File: src/rtl/uart_tx_arbiter.sv
// Round-robin, packet-locked arbiter sharing one UART TX byte channel among num_req_p requesters.
// Define UART_TX_ARB_HEADER_EN to prefix every packet with the granted requester index.
module uart_tx_arbiter #(
    parameter int num_req_p   = 4,
    parameter int data_bits_p = 8,
    parameter int timeout_p   = 1024
) (
    input  logic                               clk_i,
    input  logic                               reset_n_i,
    input  logic [num_req_p-1:0]               req_v_i,
    input  logic [num_req_p*data_bits_p-1:0]   req_data_i,
    input  logic [num_req_p-1:0]               req_last_i,
    output logic [num_req_p-1:0]               req_ready_and_o,
    output logic                               tx_v_o,
    output logic [data_bits_p-1:0]             tx_o,
    input  logic                               tx_ready_and_i,
    output logic                               grant_v_o,
    output logic [$clog2(num_req_p)-1:0]       grant_id_o,
    output logic                               timeout_o
);

    // state | meaning
    // idle  | no owner; arbitrate among pending requesters
    // hdr   | owner chosen; sending its index byte (header build only)
    // busy  | owner's bytes pass straight through to the UART
    localparam int id_w  = $clog2(num_req_p);
    localparam int cnt_w = $clog2(timeout_p + 1);
    localparam logic [id_w:0]      num_req_c    = (id_w + 1)'(num_req_p);
    localparam logic [id_w-1:0]    last_id_c    = id_w'(num_req_p - 1);
    localparam logic [cnt_w-1:0]   timeout_last = cnt_w'(timeout_p - 1);

    typedef enum logic [1:0] {
        st_idle = 2'd0,
        st_busy = 2'd1
`ifdef UART_TX_ARB_HEADER_EN
        , st_hdr = 2'd2
`endif
    } state_t;

    state_t                 state;
    logic [id_w-1:0]        rr;
    logic [cnt_w-1:0]       idle_cnt;

    logic                   pick_v;
    logic [id_w-1:0]        pick;
    logic [id_w:0]          sum;
    logic                   sel_v;
    logic                   sel_last;
    logic [data_bits_p-1:0] sel_data;
    logic [num_req_p-1:0]   grant_mask;
    logic [data_bits_p-1:0] hdr_byte;
    logic [id_w-1:0]        next_rr;

    // Scan downward so the smallest offset from rr is the one that sticks.
    always_comb begin
        pick_v = 1'b0;
        pick   = '0;
        sum    = '0;
        for (int i = num_req_p - 1; i >= 0; i--) begin
            sum = {1'b0, rr} + (id_w + 1)'(i);
            if (sum >= num_req_c) sum = sum - num_req_c;
            if (req_v_i[sum[id_w-1:0]]) begin
                pick_v = 1'b1;
                pick   = sum[id_w-1:0];
            end
        end
    end

    always_comb begin
        sel_v      = 1'b0;
        sel_last   = 1'b0;
        sel_data   = '0;
        grant_mask = '0;
        for (int k = 0; k < num_req_p; k++) begin
            if (grant_id_o == id_w'(k)) begin
                sel_v         = req_v_i[k];
                sel_last      = req_last_i[k];
                sel_data      = req_data_i[k*data_bits_p +: data_bits_p];
                grant_mask[k] = 1'b1;
            end
        end
    end

    always_comb begin
        hdr_byte             = '0;
        hdr_byte[id_w-1:0]   = grant_id_o;
    end

    // Explicit wrap keeps non-power-of-two requester counts in range.
    assign next_rr = (grant_id_o == last_id_c) ? '0 : grant_id_o + 1'b1;

    always_comb begin
        tx_v_o          = 1'b0;
        tx_o            = '0;
        req_ready_and_o = '0;
        if (reset_n_i) begin
            case (state)
                st_busy: begin
                    tx_v_o          = sel_v;
                    tx_o            = sel_data;
                    req_ready_and_o = grant_mask & {num_req_p{tx_ready_and_i}};
                end
`ifdef UART_TX_ARB_HEADER_EN
                st_hdr: begin
                    tx_v_o = 1'b1;
                    tx_o   = hdr_byte;
                end
`endif
                default: ;
            endcase
        end
    end

    always_ff @(posedge clk_i) begin
        if (!reset_n_i) begin
            state      <= st_idle;
            rr         <= '0;
            grant_id_o <= '0;
            grant_v_o  <= 1'b0;
            timeout_o  <= 1'b0;
            idle_cnt   <= '0;
        end else begin
            timeout_o <= 1'b0;
            case (state)
                st_idle: begin
                    if (pick_v) begin
                        grant_id_o <= pick;
                        grant_v_o  <= 1'b1;
                        idle_cnt   <= '0;
`ifdef UART_TX_ARB_HEADER_EN
                        state      <= st_hdr;
`else
                        state      <= st_busy;
`endif
                    end
                end
`ifdef UART_TX_ARB_HEADER_EN
                st_hdr: begin
                    if (tx_ready_and_i) begin
                        state    <= st_busy;
                        idle_cnt <= '0;
                    end
                end
`endif
                st_busy: begin
                    if (sel_v && tx_ready_and_i) begin
                        idle_cnt <= '0;
                        if (sel_last) begin
                            state     <= st_idle;
                            grant_v_o <= 1'b0;
                            rr        <= next_rr;
                        end
                    end else if (!sel_v) begin
                        // A stalled UART with valid data never counts as requester idleness.
                        if (idle_cnt >= timeout_last) begin
                            state     <= st_idle;
                            grant_v_o <= 1'b0;
                            rr        <= next_rr;
                            timeout_o <= 1'b1;
                            idle_cnt  <= '0;
                        end else begin
                            idle_cnt <= idle_cnt + 1'b1;
                        end
                    end
                end
                default: state <= st_idle;
            endcase
        end
    end

endmodule

File: config.mk
export PLATFORM = asap7
export DESIGN_NAME = uart_tx_arbiter
export DESIGN_NICKNAME = d
export VERILOG_FILES = /design/src/rtl/uart_tx_arbiter.sv
export SDC_FILE = /design/constraint.sdc
export NUM_CORES = 1
export LEC_CHECK = 0
export BUFFER_PORTS_ARGS = -buffer_cell BUFx2_ASAP7_75t_R
export CAP_MARGIN = 0
export CELL_PAD_IN_SITES_DETAIL_PLACEMENT = 0
export CELL_PAD_IN_SITES_GLOBAL_PLACEMENT = 2
export CORE_ASPECT_RATIO = 1.75
export CORE_MARGIN = 1
export CORE_UTILIZATION = 29
export CORNER = TC
export CTS_CLUSTER_DIAMETER = 10
export DETAILED_ROUTE_END_ITERATION = 8
export PLACE_DENSITY = 0.79
export RECOVER_POWER = 100
export SETUP_SLACK_MARGIN = 5.0
export SLEW_MARGIN = 10
export SYNTH_ARGS = -nofsm -noshare
export SYNTH_HDL_FRONTEND = slang
export SYNTH_SLANG_ARGS = --single-unit
File: constraint.sdc
# times in ps, capacitances in fF
create_clock -name clk_i -period 300 [get_ports clk_i]
set_input_delay 15 -clock clk_i [delete_from_list [all_inputs] [get_ports clk_i]]
set_output_delay 15 -clock clk_i [all_outputs]
set_load 5 [all_outputs]
==> out/qor.log, run 1 <==
qor: global_route.grt_pass1_wl 871 µm
qor: run.drv.max_cap_violation_count 0
qor: synthesis.synth.yosys.warnings 1
qor: clock_network.cts_tree built
qor: route.drtIter0Drc 34
qor: critical_path.critical_path.top_delay_family flip-flops
qor: sta.slew-limit-headroom 0.763
qor: clock_network.h-tree-depth 1
qor: critical_path.cp_data_required_time 285 ps
qor: global_route.grt_use_total 0.0619
qor: clock_network.numClockSinks 16
qor: place.dpl-instance-area 27.1 µm²
qor: critical_path.critPathMaxStageDelay 75 ps
qor: critical_path.critical_path_class reg2out
qor: route.detailroute.via_count 1913
qor: critical_path.critical-path-top-cell-by-count BUFx6f_ASAP7_75t_R
qor: global_route.vias_in_the_first_global_route 1908
qor: synthesis.synth_area_leader_cell DFFHQNx1_ASAP7_75t_R
qor: final_layout.antenna-diode-count 0
qor: clock_network.insertion_delay 50 ps
qor: clock_network.clock_buffers_created_by_tritoncts 3
qor: clock_network.cts-hold-fix-buffers 0
qor: die.rows 41
qor: synthesis.ys_seq_area_frac 0.222
qor: power.p_leak 26.7 nW
qor: synthesis.yosys_most_used_dff DFFHQNx1_ASAP7_75t_R
qor: route.antenna_violating_nets_post_route 0
qor: synthesis.post_synthesis_sequential_element_count 16
qor: global_route.pin_count_of_the_biggest_net_entering_global_routing 18
qor: die.design.die.area 112 µm²
qor: sta.final-hold-violation-count 0
qor: sta.final_sum_of_negative_setup_slack 0 ps
qor: route.vias_per_cell 5.66
qor: sta.max_clock_freq 3370 MHz
qor: synthesis.synthTopCellsByArea DFFHQNx1_ASAP7_75t_R 22%, OA211x2_ASAP7_75t_R 9.4%, AO21x1_ASAP7_75t_R 9.1%
qor: route.remaining_drc_errors 0
qor: critical_path.cp_max_fo 7
qor: synthesis.synth_common_cells 24 x INVx1_ASAP7_75t_R, 22 x AO21x1_ASAP7_75t_R, 17 x OA211x2_ASAP7_75t_R
qor: synthesis.netlist_area 21.1 µm²
qor: final_layout.postLayoutCellArea 28.9 µm²
qor: sta.final.period_utilization 0.990
qor: final_layout.final_layout_size_suffix_gt1_frac 0.551
qor: sta.setup_viol_count_final 0
qor: synthesis.postSynthNetCount 235
qor: status.run_status completed
qor: clock_network.clock_transition_at_the_register_clock_pins_on_the_worst_setup_and_hold_paths_after_cts 20 ps
qor: final_layout.area.growth.synth_to_final 37.4%
qor: critical_path.timing.critical_path.arrival 282 ps
qor: critical_path.worst_setup_path_start_kind register
qor: route.drt-total-wl 549 µm
qor: critical_path.cp_cell_sequence BUFx3 > NAND2x1 > OA211x2 > BUFx6f > OR2x6 > NOR2x2 > BUFx6f
qor: clock_network.clock_tree.buffer_depth 2
qor: sta.timing.final.crit_period 297 ps
qor: sta.rsz0062_at_grt yes
qor: synthesis.synth_async_sr_flop_share 0
qor: die.ioPinCount 60
qor: die.floorplan.initialDensity 0.298
qor: synthesis.post_synth.cell_area_avg 0.110 µm²
qor: critical_path.path_buf_inv 3
qor: place.dp_hpwl 449 µm
qor: synthesis.synthesis.instances 192
qor: sta.max_slew.worst_pin.slew 75.7 ps
qor: die.floorplan.core_area 70.5 µm²
qor: critical_path.cp_slowest_cell DFFHQNx2_ASAP7_75t_R
qor: sta.timing.final.max_slew_violations 0
qor: die.chipWidth 8.44 µm
qor: place.placed_cells_incl_taps 328
qor: clock_network.ctsRootBufferMaster BUFx4_ASAP7_75t_R
qor: critical_path.end_kind output port
qor: final_layout.num-nets-final 300
qor: synthesis.synth.most_common_cell INVx1_ASAP7_75t_R
qor: synthesis.synth.lib_cells_used.distinct 29
qor: global_route.gr-total-overflow 0
qor: place.gp_congestion 0.526
qor: die.die_y 13.3 µm
qor: min_path.hold_path_class in2reg
qor: power.maximum_vdd_ir_drop 1.50 mV
qor: sta.clock_skew 2.19 ps
qor: route.drt_first_pass_iters 4
qor: synthesis.synth.top_cell.area_share 0.222
qor: power.power_density 6920 mW/mm²
qor: sta.hold-worst-slack 1.41 ps
qor: place.io_buffers 59
qor: route.drt-wirelength-per-cell 1.62 µm
qor: final_layout.fin_cells 338
[layer usage]
metal | wire length, µm | part of all wire | GRT usage
M6 | 0 | 0 | 0
M5 | 31 | 0.056 | 0.0310
M2 | 159 | 0.29 | 0.0987
M4 | 56 | 0.10 | 0.0276
M7 | 0 | 0 | 0
M3 | 301 | 0.55 | 0.142
[sequential cells by signal (all words and copies together) (netlist names)]
name and count:
grant_v_o 1, idle_cnt 10, grant_id_o 2, rr 2, timeout_o 1
[layout by cell type, fill, tap and decap left out, drive strengths merged, types with 10 or more instances in the layout]
master and count:
AO21 22, NOR2 10, DFFHQN 16, AND4 11, BUF 77, INV 26
OA211 17, AND2 13, NAND2 16, OR3 11, OA21 13
[worst paths after layout]
| path | start | to | slack, ps | depth (start not counted) |
|---|---|---|---|---|
| hold / removal | reset_n_i | idle_cnt[2] | 1 | 2 |
| setup reg to reg | grant_id_o[1] | idle_cnt[7] | 7 | 8 |
| setup / recovery | grant_id_o[1] | tx_v_o | 3 | 7 |
| hold reg to reg | rr[0] | rr[0] | 67 | 1 |
[cell families (layout without fill, tap and decap cells)]
family | count (synthesis) | count (layout) | synth area share
flops | 16 | 16 | 0.222
simple gates | 74 | 74 | 0.328
buf+inv | 39 | 103 | 0.120
fa+ha+maj | 1 | 1 | 0.00623
compound gates | 62 | 62 | 0.323
[repair_timing]
item / in CTS / in global routing
cloned: 1 / 0
pin swaps: 1 / 7
endpoints found under the hold margin: 0 / 0
setup buffers: 2 / 3
setup endpoints to repair: 9 / 15
gates resized for setup: 13 / 19
[metrics by stage]
stage / setup WS (ps) / util / total power (W)
final: 3.02 / 0.410 / 0.000200
after floorplan: 26.0 / - / 0.000131
after detailed placement: 28.8 / 0.384 / 0.000149
after global placement: 29.7 / 0.384 / 0.000149
after global routing: -3.03 / 0.410 / 0.000207
after CTS: 0.902 / 0.400 / 0.000197
[final cells by class]
cell class | instances | area [µm²]
clock buffers | 4 | 0.423
flip-flops and latches | 16 | 4.68
multi-input cells | 137 | 14.1
well taps | 82 | 2.39
inverters | 26 | 1.20
fillers | 385 | 41.6
repair buffers | 73 | 6.17
[power breakdown]
group	total (W)	switching (W)	internal [W]
combinational	0.0000861	0.0000420	0.0000441
clock	0.0000446	0.0000205	0.0000242
sequential	0.0000695	0.00000358	0.0000659
total	0.000200	0.0000660	0.000134
(Power assumes the default switching activity.)
==> inputs of run 2 (changes only) <==
- clock period: 300 -> 340 ps (I/O delays scaled with it)
==> out/qor.log, run 2 (synthesis results as in run 1) <==
qor: status.run_status completed
qor: power.totalPowerFinal 0.000168 W
qor: critical_path.timing.critical_path.depth 6
qor: global_route.grt_pass1_wl 841 µm
qor: place.preCtsSetupSlack 40.6 ps
qor: min_path.hold_path_class in2reg
qor: die.floorplan.core_area 70.5 µm²
qor: critical_path.worst_setup_path_start_kind register
qor: clock_network.numClockSinks 16
qor: final_layout.layout.filler_cells 411
qor: critical_path.startpoint grant_id_o[1]
qor: critical_path.reg2reg_from grant_id_o[1]
qor: critical_path.cp_max_fo 19
qor: critical_path.cp_slowest_cell DFFHQNx1_ASAP7_75t_R
qor: power.power_density 6120 mW/mm²
qor: critical_path.path_buf_inv 2
qor: die.design.die.area 112 µm²
qor: critical_path.r2r_setup_slack 39 ps
qor: run.drv.max_cap_violation_count 0
qor: die.floorplan.initialDensity 0.298
qor: route.drtIter0Drc 33
qor: die.rows 41
qor: sta.clock_skew 2.09 ps
qor: sta.slew-limit-headroom 0.760
qor: critical_path.worstSetupEndpoint tx_o[5]
qor: critical_path.critical_path_class reg2out
qor: route.antenna_violating_nets_post_route 0
qor: critical_path.critical_path.top_delay_family flip-flops
qor: final_layout.seq_area 4.67 µm²
qor: sta.final-hold-violation-count 0
qor: critical_path.worst_case_reg_to_reg_path_depth 6
qor: final_layout.multi_input_gate_area_in_the_final_layout 13.9 µm²
qor: final_layout.final_layout_size_suffix_gt1_frac 0.522
qor: route.remaining_drc_errors 0
qor: place.io_buffers 59
qor: die.chipWidth 8.44 µm
qor: global_route.vias_in_the_first_global_route 1915
qor: sta.setup_viol_count_final 0
qor: critical_path.end_kind output port
qor: clock_network.h-tree-depth 1
qor: final_layout.mostFrequentLayoutCell BUFx2_ASAP7_75t_R
qor: final_layout.antenna-diode-count 0
qor: route.drt-total-wl 521 µm
qor: route.vias_per_cell 5.69
qor: route.detailroute.via_count 1884
qor: final_layout.registers.top_by_ff_count idle_cnt
qor: sta.max_clock_freq 3130 MHz
qor: critical_path.cp_cell_sequence BUFx3 > AND2x2 > AO21x1 > OA211x2 > OA21x2 > BUFx2
qor: final_layout.num-nets-final 293
qor: die.die_y 13.3 µm
qor: final_layout.largest_registers idle_cnt (10), grant_id_o (2), rr (2)
qor: place.gp_congestion 0.527
qor: sta.final.period_utilization 0.939
qor: die.ioPinCount 60
qor: sta.max_slew.worst_pin.slew 76.9 ps
qor: final_layout.area.growth.synth_to_final 30.1%
qor: clock_network.clock_transition_at_the_register_clock_pins_on_the_worst_setup_and_hold_paths_after_cts 20 ps
qor: final_layout.most-common-layout-cells 61 x BUFx2_ASAP7_75t_R, 23 x INVx1_ASAP7_75t_R, 22 x AO21x1_ASAP7_75t_R, 17 x OA211x2_ASAP7_75t_R
qor: global_route.gr-total-overflow 0
qor: sta.timing.final.crit_period 319 ps
qor: clock_network.clock_tree.buffer_depth 2
qor: route.drt-wirelength-per-cell 1.57 µm
qor: sta.rsz0062_at_grt no
qor: route.drt_first_pass_iters 2
qor: clock_network.ctsRootBufferMaster BUFx4_ASAP7_75t_R
qor: final_layout.fin_cells 331
qor: sta.timing.final.max_slew_violations 0
qor: final_layout.largest_reg_flops 10
qor: global_route.pin_count_of_the_biggest_net_entering_global_routing 20
qor: critical_path.cp_data_required_time 323 ps
qor: place.dp_hpwl 434 µm
qor: sta.final_sum_of_negative_setup_slack 0 ps
qor: power.maximum_vdd_ir_drop 1.31 mV
qor: critical_path.timing.rr.end idle_cnt[3]
qor: clock_network.insertion_delay 51 ps
qor: place.placed_cells_incl_taps 323
qor: clock_network.clock_buffers_created_by_tritoncts 3
qor: sta.final_setup_margin 20.6 ps
qor: critical_path.critPathMaxStageDelay 75 ps
qor: global_route.grt_use_total 0.0596
qor: clock_network.cts_tree built
qor: sta.hold-worst-slack 4.79 ps
qor: critical_path.timing.critical_path.arrival 302 ps
qor: power.p_leak 23.4 nW
run 2: power by group:
| part | leakage [nW] | internal, W | switching [W] | total, W |
|---|---|---|---|---|
| Clock | 0.495 | 0.0000213 | 0.0000186 | 0.0000400 |
| Combinational | 19.3 | 0.0000321 | 0.0000340 | 0.0000660 |
| Sequential | 3.53 | 0.0000581 | 0.00000370 | 0.0000618 |
| Total | 23.4 | 0.000111 | 0.0000563 | 0.000168 |
run 2: stage by stage:
step,util,instance area (µm²)
after floorplan,-,21.1
after detailed placement,0.378,26.6
final,0.388,27.4
after global routing,0.388,27.4
after global placement,0.378,26.6
after CTS,0.384,27.1
run 2: what timing repair did:
item,4_1_cts,5_1_grt
setup endpoints to repair,3,4
hold buffers,0,0
setup buffers,0,4
pin swaps,0,0
resized for setup,2,0
run 2: per-layer routing:
layer  global-route usage  vias to the layer above  wire (µm)
M5                 0.0272                        0         25
M7                      0                        -          0
M3                  0.132                       98        277
M6                      0                        0          0
M1                      -                      788          -
M4                 0.0302                       24         54
M2                 0.0992                      974        164
run 2: cell type report:
| cell class | count | share of cell area |
|---|---|---|
| Timing Repair Buffer | 66 | 0.178 |
| Sequential cell | 16 | 0.170 |
| Clock buffer | 4 | 0.0154 |
| Tap cell | 82 | 0.0873 |
| Inverter | 26 | 0.0431 |
| Multi-Input combinational cell | 137 | 0.506 |
run 2: how the worst min path moves through the flow:
stage / startpoint / endpoint / slack (ps) / depth (start not counted)
detailed placement: reset_n_i / grant_v_o / 62 / 2
finish: reset_n_i / grant_v_o / 5 / 2
CTS: reset_n_i / grant_v_o / 5 / 2
floorplan: reset_n_i / rr[0] / 31 / 2
global route: reset_n_i / grant_v_o / 6 / 2
global placement: reset_n_i / grant_v_o / 62 / 2
==> inputs of run 3 (changes only) <==
- BUFFER_PORTS_ARGS: -buffer_cell BUFx2_ASAP7_75t_R -> not set
- CORE_UTILIZATION: 29 -> 36
- DONT_BUFFER_PORTS: not set -> 1
==> out/qor.log, run 3 (synthesis results as in run 1) <==
qor: status.run_status completed
qor: place.io_buffers 0
qor: sta.final-hold-violation-count 0
qor: route.drt-total-wl 485 µm
qor: critical_path.cp_cell_sequence INVx2 > BUFx3 > AND2x2 > OA211x2 > OA21x2
qor: critical_path.critical_path_class reg2out
qor: power.power_density 6470 mW/mm²
qor: sta.clock_skew 4.50 ps
qor: critical_path.critPathMaxStageDelay 83 ps
qor: clock_network.cts-hold-fix-buffers 1
qor: clock_network.clock_transition_at_the_register_clock_pins_on_the_worst_setup_and_hold_paths_after_cts 31 ps
qor: place.dp_hpwl 391 µm
qor: critical_path.path_buf_inv 2
qor: sta.timing.final.max_slew_violations 0
qor: route.detailroute.via_count 1655
qor: critical_path.end_kind output port
qor: run.drv.max_cap_violation_count 0
qor: global_route.pin_count_of_the_biggest_net_entering_global_routing 21
qor: final_layout.registers.top_by_ff_count idle_cnt
qor: global_route.grt_pass1_wl 766 µm
qor: final_layout.layout.filler_cells 332
qor: clock_network.clock_buffers_created_by_tritoncts 3
qor: clock_network.cts_tree built
qor: clock_network.insertion_delay 45 ps
qor: final_layout.num-nets-final 233
qor: die.ioPinCount 60
qor: critical_path.critical_path.top_delay_family flip-flops
qor: clock_network.h-tree-depth 1
qor: final_layout.multi_input_gate_area_in_the_final_layout 13.9 µm²
qor: global_route.grt_use_total 0.0637
qor: final_layout.final_layout_size_suffix_gt1_frac 0.365
qor: clock_network.numClockSinks 16
qor: final_layout.mostFrequentLayoutCell INVx1_ASAP7_75t_R
qor: route.drt_first_pass_iters 2
qor: final_layout.seq_area 4.67 µm²
qor: route.drt-wirelength-per-cell 1.84 µm
qor: route.routed_m3_length 260 µm
qor: power.p_leak 18.2 nW
qor: critical_path.timing.critical_path.arrival 293 ps
qor: sta.timing.final.crit_period 310 ps
qor: die.rows 37
qor: power.maximum_vdd_ir_drop 3.16 mV
qor: sta.max_slew.worst_pin.slew 99.6 ps
qor: final_layout.finish.utilization 0.396
qor: sta.max_clock_freq 3220 MHz
qor: die.floorplan.initialDensity 0.368
qor: clock_network.post_cts.resized_instances 0
qor: sta.rsz0062_at_grt no
qor: final_layout.largest_reg_flops 10
qor: route.drtIter0Drc 62
qor: die.floorplan.core_area 57.2 µm²
qor: clock_network.clock_tree.buffer_depth 2
qor: global_route.gr-total-overflow 0
qor: die.chipWidth 7.78 µm
qor: final_layout.antenna-diode-count 0
qor: sta.final_sum_of_negative_setup_slack 0 ps
qor: critical_path.cp_data_required_time 323 ps
qor: route.dr_wl_m4 38 µm
qor: final_layout.most-common-layout-cells 24 x INVx1_ASAP7_75t_R, 22 x AO21x1_ASAP7_75t_R, 17 x OA211x2_ASAP7_75t_R, 16 x NAND2x1_ASAP7_75t_R, 16 x DFFHQNx1_ASAP7_75t_R
qor: final_layout.largest_registers idle_cnt (10), grant_id_o (2), rr (2)
qor: place.gp_congestion 0.553
qor: critical_path.cp_max_fo 16
qor: die.design.die.area 94.3 µm²
qor: critical_path.cp_slowest_cell DFFHQNx1_ASAP7_75t_R
qor: clock_network.ctsRootBufferMaster BUFx2_ASAP7_75t_R
qor: die.die_y 12.1 µm
qor: global_route.vias_in_the_first_global_route 1680
qor: route.drt-m2-wl 147 µm
qor: route.remaining_drc_errors 0
qor: critical_path.worst_setup_path_start_kind register
qor: min_path.hold_path_class in2reg
qor: sta.final.period_utilization 0.912
qor: sta.slew-limit-headroom 0.689
qor: clock_network.post-cts-setup-buffer-count 0
qor: final_layout.area.growth.synth_to_final 7.62%
qor: sta.setup_viol_count_final 0
qor: route.vias_per_cell 6.29
qor: route.antenna_violating_nets_post_route 0
run 3: report_power, final:
group / switching (W) / internal, W
Combinational: 0.0000297 / 0.0000224
Sequential: 0.00000379 / 0.0000578
Clock: 0.0000183 / 0.0000145
run 3: worst paths after layout:
kind	startpoint	to	slack, ps	cells after the start
min	reset_n_i	idle_cnt[0]	4	2
max	grant_v_o	tx_o[3]	30	5
max reg2reg	grant_id_o[1]	idle_cnt[3]	40	5
min reg2reg	rr[0]	rr[0]	66	1
run 3: worst register-to-register path, delay by kind of cell (launching register included):
kind / cells / stage delay (ps)
AOI/OAI and AO/OA: 3 / 144
DFF: 1 / 83
and+or+nand+nor: 2 / 60
run 3: per-layer routing:
metal  track usage  vias up  part of all wire
M1               -      668                 -
M2           0.105      858              0.30
M3           0.147       92              0.54
M4          0.0244       37             0.078
M5          0.0305        0             0.078
M6               0        0                 0
M7               0        -                 0
run 3: cell type report:
cell class,count,share of cell area
repair buffers,6,0.0212
clock buffers,4,0.0148
inverters,26,0.0515
well taps,74,0.0952
flip-flops and latches,16,0.206
multi-input cells,137,0.611
run 3: metrics by stage:
stage,setup slack (ps),power (W),hold WS [ps],instance area (µm²),instances
after floorplan,66.0,0.000116,31.5,21.1,192
after global placement,49.2,0.000115,21.4,22.3,258
after detailed placement,43.1,0.000116,21.1,22.3,258
after CTS,29.7,0.000147,4.13,22.7,263
after global routing,16.8,0.000151,2.82,22.7,263
final,29.9,0.000147,3.97,22.7,263
